## src/rtl/g8_sim_pkg.sv

```systemverilog
// ============================================================================
// Module  : g8_sim_pkg
// Brief   : Shared run-state encoding, halt-cause codes and SYSTEM encodings.
// Rev     : 1.0
// ============================================================================
`default_nettype none

package g8_sim_pkg;

    typedef enum logic [2:0] {
        ST_IDLE    = 3'd0,
        ST_RESET   = 3'd1,
        ST_RUN     = 3'd2,
        ST_DUMP_RD = 3'd3,
        ST_DUMP_TX = 3'd4,
        ST_DONE    = 3'd5
    } run_state_t;

    localparam logic [1:0] c_CAUSE_TIMEOUT = 2'd0;
    localparam logic [1:0] c_CAUSE_EBREAK  = 2'd1;
    localparam logic [1:0] c_CAUSE_ECALL   = 2'd2;
    localparam logic [1:0] c_CAUSE_LOOP    = 2'd3;

    localparam logic [31:0] c_EBREAK_INSN = 32'h0010_0073;
    localparam logic [31:0] c_ECALL_INSN  = 32'h0000_0073;

endpackage

`default_nettype wire

```

## src/rtl/halt_detector_g8.sv

```systemverilog
// ============================================================================
// Module  : halt_detector_g8
// Brief   : End-of-program detection: SYSTEM insns, PC self-loop, timeout.
// Rev     : 1.0
// ============================================================================
`default_nettype none

module halt_detector_g8 #(
    parameter int XLEN           = 32,
    parameter int TIMEOUT_CYCLES = 200,
    parameter int LOOP_THRESH    = 4,
    parameter int CNT_W          = 32
) (
    input  logic             clk,
    input  logic             rst,
    input  logic             clear,
    input  logic             en,
    input  logic             retire_valid,
    input  logic [XLEN-1:0]  retire_pc,
    input  logic [31:0]      retire_insn,
    input  logic [CNT_W-1:0] cycle_count,
    output logic             halt,
    output logic [1:0]       cause
);
    import g8_sim_pkg::*;

    localparam int RUN_W = $clog2(LOOP_THRESH + 1);
    localparam logic [RUN_W-1:0] c_LOOP_THRESH = RUN_W'(LOOP_THRESH);
    localparam logic [CNT_W-1:0] c_LAST_CYCLE  = CNT_W'(TIMEOUT_CYCLES - 1);

    logic [XLEN-1:0]  r_last_pc;
    logic [RUN_W-1:0] r_run_len;
    logic [RUN_W-1:0] w_run_next;
    logic             w_ebreak;
    logic             w_ecall;
    logic             w_loop;
    logic             w_timeout;

    // r_run_len == 0 means no retirement seen yet in this run.
    assign w_run_next = (r_run_len != '0 && retire_pc == r_last_pc) ? r_run_len + 1'b1
                                                                     : RUN_W'(1);

    assign w_ebreak  = en && retire_valid && (retire_insn == c_EBREAK_INSN);
    assign w_ecall   = en && retire_valid && (retire_insn == c_ECALL_INSN);
    assign w_loop    = en && retire_valid && (w_run_next >= c_LOOP_THRESH);
    // cycle_count still holds the pre-increment value during the final RUN cycle.
    assign w_timeout = en && (cycle_count >= c_LAST_CYCLE);

    always_comb begin
        halt  = w_ebreak || w_ecall || w_loop || w_timeout;
        cause = c_CAUSE_TIMEOUT;
        if (w_ebreak)
            cause = c_CAUSE_EBREAK;
        else if (w_ecall)
            cause = c_CAUSE_ECALL;
        else if (w_loop)
            cause = c_CAUSE_LOOP;
    end

    always_ff @(posedge clk or posedge rst) begin
        if (rst) begin
            r_last_pc <= '0;
            r_run_len <= '0;
        end else if (clear) begin
            r_last_pc <= '0;
            r_run_len <= '0;
        end else if (en && retire_valid) begin
            r_last_pc <= retire_pc;
            r_run_len <= w_run_next;
        end
    end

endmodule

`default_nettype wire

```

## src/rtl/run_controller_g8.sv

```systemverilog
// ============================================================================
// Module  : run_controller_g8
// Brief   : Core reset sequencing, halt detection and register dump streaming.
// Rev     : 1.0
// ============================================================================
`default_nettype none

module run_controller_g8 #(
    parameter int XLEN           = 32,
    parameter int NREGS          = 32,
    parameter int RST_CYCLES     = 2,
    parameter int TIMEOUT_CYCLES = 200,
    parameter int LOOP_THRESH    = 4,
    parameter int CNT_W          = 32
) (
    input  logic                      clk,
    input  logic                      rst,
    input  logic                      start,
    input  logic                      retire_valid,
    input  logic [XLEN-1:0]           retire_pc,
    input  logic [31:0]               retire_insn,
    output logic                      core_rst,
    output logic                      core_stall,
    output logic [$clog2(NREGS)-1:0]  rf_rd_addr,
    input  logic [XLEN-1:0]           rf_rd_data,
    output logic                      dump_valid,
    input  logic                      dump_ready,
    output logic [$clog2(NREGS)-1:0]  dump_idx,
    output logic [XLEN-1:0]           dump_data,
    output logic                      done,
    output logic [1:0]                halt_cause,
    output logic [CNT_W-1:0]          cycle_count,
    output logic [CNT_W-1:0]          retired_count
);
    import g8_sim_pkg::*;

    localparam int IDX_W = $clog2(NREGS);
    localparam int RC_W  = (RST_CYCLES > 1) ? $clog2(RST_CYCLES) : 1;
    localparam logic [RC_W-1:0]  c_RST_LAST = RC_W'(RST_CYCLES - 1);
    localparam logic [IDX_W-1:0] c_LAST_IDX = IDX_W'(NREGS - 1);

    run_state_t        r_state;
    run_state_t        w_state_next;
    logic [RC_W-1:0]   r_rst_cnt;
    logic [CNT_W-1:0]  r_cycle_count;
    logic [CNT_W-1:0]  r_retired_count;
    logic [1:0]        r_halt_cause;
    logic [IDX_W-1:0]  r_dump_idx;
    logic [XLEN-1:0]   r_dump_data;
    logic              w_start_ok;
    logic              w_run;
    logic              w_halt;
    logic [1:0]        w_cause;

    assign w_start_ok = start && (r_state == ST_IDLE || r_state == ST_DONE);
    assign w_run      = (r_state == ST_RUN);

    halt_detector_g8 #(
        .XLEN           (XLEN),
        .TIMEOUT_CYCLES (TIMEOUT_CYCLES),
        .LOOP_THRESH    (LOOP_THRESH),
        .CNT_W          (CNT_W)
    ) u_halt_detector (
        .clk          (clk),
        .rst          (rst),
        .clear        (w_start_ok),
        .en           (w_run),
        .retire_valid (retire_valid),
        .retire_pc    (retire_pc),
        .retire_insn  (retire_insn),
        .cycle_count  (r_cycle_count),
        .halt         (w_halt),
        .cause        (w_cause)
    );

    always_ff @(posedge clk or posedge rst) begin
        if (rst)
            r_state <= ST_IDLE;
        else
            r_state <= w_state_next;
    end

    always_comb begin
        w_state_next = r_state;
        core_rst     = 1'b0;
        core_stall   = 1'b0;
        dump_valid   = 1'b0;
        done         = 1'b0;
        case (r_state)
            ST_IDLE: begin
                core_rst = 1'b1;
                if (start)
                    w_state_next = ST_RESET;
            end
            ST_RESET: begin
                core_rst = 1'b1;
                if (r_rst_cnt == c_RST_LAST)
                    w_state_next = ST_RUN;
            end
            ST_RUN: begin
                if (w_halt)
                    w_state_next = ST_DUMP_RD;
            end
            ST_DUMP_RD: begin
                core_stall   = 1'b1;
                w_state_next = ST_DUMP_TX;
            end
            ST_DUMP_TX: begin
                core_stall = 1'b1;
                dump_valid = 1'b1;
                if (dump_ready)
                    w_state_next = (r_dump_idx == c_LAST_IDX) ? ST_DONE : ST_DUMP_RD;
            end
            ST_DONE: begin
                core_stall = 1'b1;
                done       = 1'b1;
                if (start)
                    w_state_next = ST_RESET;
            end
            default: begin
                core_rst     = 1'b1;
                w_state_next = ST_IDLE;
            end
        endcase
    end

    always_ff @(posedge clk or posedge rst) begin
        if (rst) begin
            r_rst_cnt       <= '0;
            r_cycle_count   <= '0;
            r_retired_count <= '0;
            r_halt_cause    <= '0;
            r_dump_idx      <= '0;
            r_dump_data     <= '0;
        end else begin
            case (r_state)
                ST_IDLE, ST_DONE: begin
                    if (start) begin
                        r_rst_cnt       <= '0;
                        r_cycle_count   <= '0;
                        r_retired_count <= '0;
                    end
                end
                ST_RESET: r_rst_cnt <= r_rst_cnt + 1'b1;
                ST_RUN: begin
                    if (r_cycle_count != '1)
                        r_cycle_count <= r_cycle_count + 1'b1;
                    if (retire_valid)
                        r_retired_count <= r_retired_count + 1'b1;
                    if (w_halt) begin
                        r_halt_cause <= w_cause;
                        r_dump_idx   <= '0;
                    end
                end
                ST_DUMP_RD: r_dump_data <= rf_rd_data;
                ST_DUMP_TX: begin
                    if (dump_ready && r_dump_idx != c_LAST_IDX)
                        r_dump_idx <= r_dump_idx + 1'b1;
                end
                default: ;
            endcase
        end
    end

    assign rf_rd_addr    = r_dump_idx;
    assign dump_idx      = r_dump_idx;
    assign dump_data     = r_dump_data;
    assign halt_cause    = r_halt_cause;
    assign cycle_count   = r_cycle_count;
    assign retired_count = r_retired_count;

endmodule

`default_nettype wire
```

## config.mk

```make
export PLATFORM = ihp-sg13g2
export DESIGN_NAME = run_controller_g8
export DESIGN_NICKNAME = d
export VERILOG_FILES = /design/src/rtl/g8_sim_pkg.sv /design/src/rtl/halt_detector_g8.sv /design/src/rtl/run_controller_g8.sv
export SDC_FILE = /design/constraint.sdc
export NUM_CORES = 1
export LEC_CHECK = 0
export ABC_AREA = 1
export ABC_CLOCK_PERIOD_IN_PS = 7500
export BUFFER_PORTS_ARGS = -buffer_cell sg13g2_buf_2
export CAP_MARGIN = 20
export CORE_AREA = 20 20 190 193
export CTS_BUF_LIST = sg13g2_buf_4
export CTS_CLUSTER_SIZE = 6
export DETAILED_ROUTE_END_ITERATION = 8
export DIE_AREA = 0 0 210 213
export GPL_TIMING_DRIVEN = 1
export PLACE_DENSITY = 0.74
export SLEW_MARGIN = 10
export SYNTH_ARGS = -nofsm -noshare
export SYNTH_HDL_FRONTEND = slang
export SYNTH_SLANG_ARGS = --single-unit
export TNS_END_PERCENT = 30
```

## constraint.sdc

```tcl
create_clock -name clk -period 7.5 [get_ports clk]
set_input_delay 1.125 -clock clk [delete_from_list [all_inputs] [get_ports clk]]
set_output_delay 1.125 -clock clk [all_outputs]
set_load 0.05 [all_outputs]
```

# After elaboration in Yosys (flattened, before gate mapping)
# Index checks and enable logic that the tools add are counted.
# totals
word_cells,89
register_bits,142
output_inout_bits,112
in_bits,101
# op_classes
addsub,5
n_mux,28
reduce_logical,27
n_lt_le_gt_ge,2
eq_ne,18
# op_table
op,count
$mux 32,5
$pmux 32 s2,2
$add 32x1->32 const B,2
$eq 32x21->1 const B,1
$eq 32x32->1,1
$eq 32x7->1 const B,1
$ge 32x8->1 const B,1
$ne 32x32->1 const B,1
$mux 3,8
$pmux 3 s5,1
$ne 2x2->1 const B,6
$mux 5,2
$pmux 5 s2,1
$reduce_and 3->1,3
$logic_and 1x1->1,8
$reduce_bool 2->1,4
$eq 3x2->1 const B,2
$eq 3x3->1 const B,2
$mux 2,3
$add 5x1->5 const B,1
$eq 5x5->1 const B,1
$mux 1,5
$ne 5x5->1 const B,1
$logic_or 1x1->1,4
13 further kinds,14

# Depth between registers and ports, before layout
# Gate-level depths: netlist of run 1.
# logic_depth
depth_word,9
depth_mapped,22
mapped_depth_nobuf,20

# Hierarchy
# A second synthesis of run 1 with hierarchy kept.
# unflattened
hier_cells,859
hier_area_um2,13206.9
# by_module_without_submodules
module,instances,area_each_um2,cells_per_inst,seq_area_each_um2
run_controller_g8,1,9416.6,582,5241.8
halt_detector_g8,1,3790.3,277,1714.6

# Worst setup path before layout of run 1
# No wires, ideal clock.
# synth_path
path_kind,input -> register
startpoint,input start
endpoint,"register r_retired_count[25], in the netlist retired_count[25]"
t_arrival_ns,2.268
setup_ns,0.127
path_buffers,2
slack_ns,5.105
t_required_ns,7.373
cell_stages,16
path_cell_list,and2_1 > buf_4 > nor2_2 > buf_4 > nor2_2 > nand2_2 > nor2_2 > inv_2 > nor3_2 > nand2_2 > inv_2 > nand2_2 > nor2_2 > and2_1 > nor2_1 > nor3_2
# synth_via
elab_chain_cells,2
# synth_rtl
item,line_no,text
from (decl),run_controller_g8.sv:18,"input logic start,"
$ne 2x1->1 (no source line),-,
$reduce_and 3->1 (no source line),-,
to (signal assigned),run_controller_g8.sv:149,r_retired_count <= r_retired_count + 1'b1;
to (decl),run_controller_g8.sv:46,logic [CNT_W-1:0] r_retired_count;
# No other way between the ends.
# A chain may end at the register's enable or synchronous reset.

# Worst setup path after layout of run 1
# layout_path
startpoint,register r_state[0]
endpoint,output core_rst
# layout_via
elab_chain_cells,3
word_cells_on_any_way,6
classes_between,4 x eq/ne; 1 x mux; 1 x reduce/logical
# layout_rtl
item,line_no,text
from (decl),run_controller_g8.sv:42,run_state_t r_state;
from (signal assigned),run_controller_g8.sv:80,r_state <= w_state_next;
$eq 3x3->1 / $eq 3x2->1 (equally long branches),run_controller_g8.sv:89,case (r_state)
$reduce_or 4->1 (no source line) (*),-,
$mux 1 (*),run_controller_g8.sv:89,
to (decl),run_controller_g8.sv:22,"output logic core_rst,"
# Every way passes the cells marked *; elsewhere a longest branch is shown, timed or not.

==> results of run 1 <==
[synthesized netlist by cell type, types with 7 or more instances]
cell type	instances
nand4_1	18
nand3_1	23
nand2_2	13
nor2_1	50
a22oi_1	11
inv_1	122
nor3_1	25
mux2_1	32
xnor2_1	15
nand2b_1	7
xor2_1	12
nand2_1	114
a21oi_1	37
buf_1	20
o21ai_1	69
dfrbpq_1	142
nor2_2	8
nor3_2	7
nor4_1	17
[metal layers]
layer   share of wire  wire length (um)  vias up
Metal1              -                 -     3253
Metal4          0.019               540        0
Metal2           0.55             15400     2765
Metal3           0.43             12300       79
Metal5              0                 0        -
[cell families (layout without fill, tap and decap cells)]
family                    after synthesis  in the layout  share of synthesized area
muxes                                  32             32                     0.0456
buffers and inverters                 158            456                     0.0809
DFF                                   142            142                      0.546
AOI/OAI and AO/OA                     120            120                     0.0879
and+or+nand+nor                       304            304                      0.209
xor gates and xnor gates               27             27                     0.0308
[worst max-delay path, stage by stage (launching register included)]
cell,delay [ns]
dfrbpq_1,0.22
inv_1,0.07
nor2_1,0.10
nand2_1,0.31
nand2_1,0.12
nor2_1,0.05
buf_2,0.15
[sequential cells by signal (all words and copies together) (netlist names)]
name	count
cycle_count	32
dump_data	32
dump_idx	5
halt_cause	2
r_rst_cnt	1
r_state	3
retired_count	32
u_halt_detector.r_last_pc	32
u_halt_detector.r_run_len	3
[through the flow]
step                      hold WS (ns)  total power, W
after CTS                        0.304         0.00251
after floorplan                  0.275         0.00187
after detailed placement         0.292         0.00206
final                            0.297         0.00249
after global routing             0.318         0.00260
after global placement           0.285         0.00205
[layout by cell type (no fill, tap or decap), types with 7 or more instances in the layout]
| cell type | instances |
|---|---|
| nand2b_1 | 7 |
| inv_1 | 136 |
| nand2_2 | 13 |
| mux2_1 | 32 |
| nor4_1 | 17 |
| nor3_1 | 25 |
| buf_4 | 49 |
| nor2_1 | 50 |
| o21ai_1 | 69 |
| dfrbpq_1 | 142 |
| a22oi_1 | 11 |
| xor2_1 | 12 |
| nor3_2 | 7 |
| nand3_1 | 23 |
| buf_2 | 212 |
| nand2_1 | 114 |
| a21oi_1 | 37 |
| nand4_1 | 18 |
| nor2_2 | 8 |
| xnor2_1 | 15 |
| buf_1 | 52 |
[worst max-delay path by stage]
stage,from,end,depth (start not counted)
floorplan,rst,cycle_count[0]$_DFFE_PP0P_,1
CTS,r_state[0]$_DFFE_PP0P_,core_rst,6
global route,r_state[0]$_DFFE_PP0P_,core_rst,6
detailed placement,rst,retired_count[24]$_DFFE_PP0P_,9
global placement,retire_insn[7],dump_idx[1]$_DFFE_PP0P_,9
finish,r_state[0]$_DFFE_PP0P_,core_rst,6
[power by group through the flow]
stage	Sequential, W	Combinational [W]	Clock (W)
finish	0.00136	0.000683	0.000444
global route	0.00138	0.000739	0.000490
CTS	0.00136	0.000691	0.000453
detailed placement	0.00137	0.000689	0
global placement	0.00137	0.000679	0
floorplan	0.00155	0.000327	0
[cell type report]
cell class / count / area (sq um)
Clock buffer: 49 / 711
Clock inverter: 14 / 76.2
Multi-Input combinational cell: 483 / 4750
Timing Repair Buffer: 264 / 2300
Fill cell: 1638 / 13300
Sequential cell: 142 / 6960
Inverter: 129 / 726
==> impl_metrics.csv, run 1 <==
group,metric,value,unit
min_path,holdPathEnd,"u_halt_detector.r_last_pc[2]$_DFFE_PP0P_",
sta,period_needed,2.53,ns
logic_synthesis,synth.area.top_cells,"dfrbpq_1 (55%), nand2_1 (6.5%), inv_1 (5.2%)",
die,die_x,210,um
drt,vias,6097,
drt,wl_per_cell,26.1,um
logic_synthesis,synthCells,783,
global_route,use_metal4,0.000603,
clocking,cts-root-buf,"buf_4",
pwr,peakVddDrop,0.00237,V
die,die_h,213,um
global_route,grt_pass1_wl,43.3,mm
sta,hold_viol,0,
clocking,cts_resized,0,
sta,setup_violations,0,
worst_setup_path,r2r_start,"cycle_count[0]$_DFFE_PP0P_",
clocking,cts.reportedPaths.clkPinSlew,0.04,ns
placed_design,dp_slack,4.57,ns
min_path,min_from,"u_halt_detector.r_last_pc[2]$_DFFE_PP0P_",
sta,setup_slack,4.97,ns
min_path,min_path_type,"reg2reg",
worst_setup_path,reg2reg_slack,5.16,ns
worst_setup_path,arrival,1.41,ns
global_route,grt_max_degree,17,
drt,dr.pass1.iters,4,
global_route,overflow,0,
logic_synthesis,syn_area,0.0127,sq mm
sta,grt_setup_unrepaired,"false",
clocking,numCtsBuffers,49,
logic_synthesis,synthFlopType,"dfrbpq_1",
pwr,internal-power,0.00176,W
drt,ant_nets,0,
worst_setup_path,rr_endpoint,"cycle_count[22]$_DFFE_PP0P_",
worst_setup_path,crit_type,"reg2out",
worst_setup_path,path_max_fanout,8,
placed_design,hpwlAfterDp,22.8,mm
logic_synthesis,yosysUniqueCellTypes,34,
global_route,metal3_usage,0.131,
worst_setup_path,worst-r2r-cell-count,14,
pwr,comb_power_share,0.275,
outcome,status,"complete, but fails checks",
logic_synthesis,synth-seq-cells,142,
sta,finalCritPeriodShare,0.338,
placed_design,gp_congestion,0.609,
logic_synthesis,synth_area_leader_cell,"dfrbpq_1",
die,ioPinCount,213,
worst_setup_path,critPathLaunchType,"flip-flop",
cells_and_area,final_util,0.538,
placed_design,dp_cells,1018,
cells_and_area,diodes,0,
sta,fin_tns_setup,0,ns
pwr,power_density,160,mW/mm^2
die,rows,45,
run,cap_violations,0,
sta,clock.fmax,395,MHz
sta,fin_skew,0.0124,ns
worst_setup_path,endpoint_kind,"output port",
sta,slew_violations,0,
clocking,cts_hold_buf,0,
drt,avgViaCountPerCell,5.64,
drt,drc_errors,0,
die,die_area,0.0447,sq mm
logic_synthesis,yosys.area.top_type_share,0.546,
logic_synthesis,seq_area_frac_synth,0.546,
cells_and_area,final_nets,1170,
cells_and_area,drive_gt1_frac,0.276,
clocking,clk_latency,0.39,ns
die,coreArea,0.0288,sq mm
die,num_tap_cells,0,
pwr,p_leak,912,nW
clocking,cts_tree,"done",
die,start_util,0.442,
placed_design,postPlaceCellArea,0.0147,sq mm
sta,maxSlewHeadroom,0.828,
clocking,postCtsSetupBuffers,0,
sta,fanout_violations,1,
logic_synthesis,syn_nets,884,
clocking,clk_path_buf_depth,3,
cells_and_area,stdcell_count,1081,
drt,drt_iter0_drc,249,
global_route,antenna_found_initial,0,
pwr,clkPwrFrac,0.178,
outcome,violations,"fanout limit",
global_route,top_usage_layer,"Metal2",
pwr,seq_power_share,0.547,
worst_setup_path,critPathRequiredTime,6.38,ns
pwr,p_switching,0.000724,W
global_route,use_metal2,0.215,
clocking,cts.htree.levels,5,
cells_and_area,areaGrowthSynthToFinish,21.9,%
sta,tightest_slew,0.432,ns
placed_design,io_buffer_count,212,
logic_synthesis,syn_avg_cell_area,16.3,sq um
global_route,grt_usage,0.0842,
cells_and_area,final_area,0.0155,sq mm
pwr,p_sw_frac,0.291,
clocking,cts_num_sinks,142,
global_route,grt_pass1_vias,6327,
min_path,holdPathStages,2,
drt,routed_wl,28.2,mm
logic_synthesis,ys_warn_count,1,
Power figures use the tool's default switching activity.
==> run 2: changes to the inputs <==
--- a/config.mk
+++ b/config.mk
@@ -5,17 +5,17 @@
 export SDC_FILE = /design/constraint.sdc
 export NUM_CORES = 1
 export LEC_CHECK = 0
-export ABC_AREA = 1
-export ABC_CLOCK_PERIOD_IN_PS = 7500
+export ABC_AREA = 0
+export ABC_CLOCK_PERIOD_IN_PS = 2100
 export BUFFER_PORTS_ARGS = -buffer_cell sg13g2_buf_2
 export CAP_MARGIN = 20
-export CORE_AREA = 20 20 190 193
+export CORE_AREA = 20 20 193 196
 export CTS_BUF_LIST = sg13g2_buf_4
 export CTS_CLUSTER_SIZE = 6
 export DETAILED_ROUTE_END_ITERATION = 8
-export DIE_AREA = 0 0 210 213
+export DIE_AREA = 0 0 213 216
 export GPL_TIMING_DRIVEN = 1
-export PLACE_DENSITY = 0.74
+export PLACE_DENSITY = 0.77
 export SLEW_MARGIN = 10
 export SYNTH_ARGS = -nofsm -noshare
 export SYNTH_HDL_FRONTEND = slang
==> constraint.sdc (replaced) <==
create_clock -name clk -period 2.1 [get_ports clk]
set_input_delay 0.315 -clock clk [delete_from_list [all_inputs] [get_ports clk]]
set_output_delay 0.315 -clock clk [all_outputs]
set_load 0.05 [all_outputs]
==> impl_metrics.csv, run 2 <==
group,metric,value,unit
clocking,cts.reportedPaths.clkPinSlew,0.04,ns
logic_synthesis,synth-seq-cells,142,
logic_synthesis,ys_warn_count,1,
logic_synthesis,seq_area_frac_synth,0.523,
logic_synthesis,synthTopCellsByCount,"dfrbpq_1 (142), nor2_1 (66), inv_1 (62)",
global_route,grt_pass1_wl,45.3,mm
cells_and_area,diodes,0,
clocking,cts-root-buf,"buf_4",
sta,clock.fmax,603,MHz
drt,wl_metal4,495,um
sta,setup_violations,0,
pwr,peakVddDrop,0.00667,V
sta,hold_viol,0,
sta,fin_skew,0.00965,ns
worst_setup_path,critPathRequiredTime,2.37,ns
clocking,clk_path_buf_depth,3,
sta,fanout_violations,1,
clocking,cts.htree.levels,5,
logic_synthesis,yosys.area.top_type_share,0.523,
die,start_util,0.452,
cells_and_area,final_area,0.0161,sq mm
sta,tightest_slew,0.328,ns
pwr,power_density,578,mW/mm^2
die,num_tap_cells,0,
worst_setup_path,endpoint_kind,"flip-flop",
sta,period_needed,1.66,ns
run,cap_violations,0,
cells_and_area,num-fill-cells,1646,
min_path,min_path_type,"in2reg",
sta,fin_tns_setup,0,ns
sta,grt_setup_unrepaired,"false",
drt,drc_errors,0,
placed_design,postPlaceCellArea,0.0153,sq mm
cells_and_area,final_common_cell,"buf_2",
logic_synthesis,synth.area.top_cells,"dfrbpq_1 (52%), xor2_1 (5.9%), mux2_1 (5.2%)",
global_route,grt_max_degree,17,
cells_and_area,drive_gt1_frac,0.268,
cells_and_area,final_cell_mix,"buf_2 (216), dfrbpq_1 (142), inv_1 (75)",
placed_design,io_buffer_count,212,
drt,drt-metal2-wl,15.8,mm
cells_and_area,stdcell_count,1055,
drt,avgViaCountPerCell,5.84,
clocking,postCtsSetupBuffers,0,
logic_synthesis,synthFlopType,"dfrbpq_1",
worst_setup_path,path_max_fanout,8,
logic_synthesis,yosysMostFrequentCell,"dfrbpq_1",
clocking,cts_resized,0,
clocking,cts_hold_buf,0,
drt,ant_nets,0,
worst_setup_path,critPathLaunchType,"flip-flop",
logic_synthesis,syn_avg_cell_area,17.5,sq um
drt,wl_metal3,13.5,mm
die,die_x,213,um
logic_synthesis,synthCells,758,
worst_setup_path,crit_type,"reg2reg",
global_route,grt_usage,0.0850,
logic_synthesis,yosysUniqueCellTypes,34,
drt,drt_iter0_drc,218,
sta,slew_violations,0,
sta,finalCritPeriodShare,0.789,
placed_design,dp_cells,992,
drt,dr.pass1.iters,4,
clocking,cts_tree,"done",
logic_synthesis,syn_area,0.0133,sq mm
drt,vias,6156,
drt,routed_wl,29.7,mm
die,coreArea,0.0294,sq mm
clocking,clk_latency,0.39,ns
die,rows,45,
global_route,antenna_found_initial,0,
sta,maxSlewHeadroom,0.869,
die,die_area,0.0460,sq mm
logic_synthesis,syn_nets,859,
drt,dr.max_layer_used,"Metal4",
cells_and_area,areaGrowthSynthToFinish,21.0,%
die,ioPinCount,213,
clocking,numCtsBuffers,49,
global_route,overflow,0,
pwr,p_leak,913,nW
logic_synthesis,synth_area_leader_cell,"dfrbpq_1",
drt,wl_per_cell,28.2,um
placed_design,hpwlAfterDp,23.5,mm
outcome,status,"complete, but fails checks",
outcome,violations,"fanout limit",
die,die_h,216,um
global_route,grt_pass1_vias,6516,
worst_setup_path,arrival,1.92,ns
clocking,cts_num_sinks,142,
placed_design,gp_congestion,0.556,
cells_and_area,final_nets,1144,
## run 2: final timing paths
| path | start | to | slack (ns) | cells past startpoint |
|---|---|---|---|---|
| worst max-delay path | cycle_count[0]$_DFFE_PP0P_ | cycle_count[22]$_DFFE_PP0P_ | 0.44 | 6 |
| worst min-delay path | retire_pc[30] | u_halt_detector.r_last_pc[30]$_DFFE_PP0P_ | 0.11 | 3 |
| worst max register to register | cycle_count[0]$_DFFE_PP0P_ | cycle_count[22]$_DFFE_PP0P_ | 0.44 | 6 |
| worst min register to register | r_rst_cnt$_DFFE_PP0P_ | r_rst_cnt$_DFFE_PP0P_ | 0.30 | 1 |
| max in group asynchronous | rst | u_halt_detector.r_last_pc[6]$_DFFE_PP0P_ | 1.31 | 5 |
| min in group asynchronous | rst | cycle_count[2]$_DFFE_PP0P_ | 0.39 | 3 |
## run 2: power breakdown
group          total, W  internal [W]  switching, W
clock network   0.00159      0.000871      0.000721
registers       0.00501       0.00470      0.000312
logic           0.00269      0.000949       0.00174
total           0.00929       0.00652       0.00277
## run 2: worst max-delay path, stage by stage (launching register included)
cell and delay (ns):
dfrbpq_1 0.25, nand3_1 0.27, or4_1 0.28, nor4_2 0.27
nand3_1 0.22, or3_1 0.18, a21oi_2 0.07
## run 2: cell type report
type,instances,area [sq um],area share
timing repair buffer,280,2450,0.152
sequential,142,6960,0.432
clock inverter,14,76.2,0.00474
inverter,62,339,0.0211
multi-input combinational,508,5560,0.346
clock buffer,49,711,0.0442
## run 2: per-layer routing
metal	global-route usage	up-vias
Metal1	-	3269
Metal2	0.210	2810
Metal3	0.136	77
Metal4	0.00113	0
Metal5	0	-
## run 2: cell families (layout without fill, tap and decap cells)
family	count (synthesis)	in the layout	synth area share
mux	38	38	0.0519
buf+inv	108	405	0.0584
xor+xnor	81	81	0.0884
simple gates	287	287	0.204
compound gates	102	102	0.0744
flops	142	142	0.523
## run 2: stage by stage
stage / setup slack [ns] / power (W) / hold slack [ns] / utilization
floorplan: 0.340 / 0.00695 / 0.271 / -
global placement: 0.405 / 0.00769 / 0.282 / 0.520
detailed placement: 0.370 / 0.00775 / 0.289 / 0.521
CTS: 0.417 / 0.00935 / 0.0793 / 0.547
global route: 0.230 / 0.00974 / 0.0667 / 0.547
finish: 0.443 / 0.00929 / 0.107 / 0.547
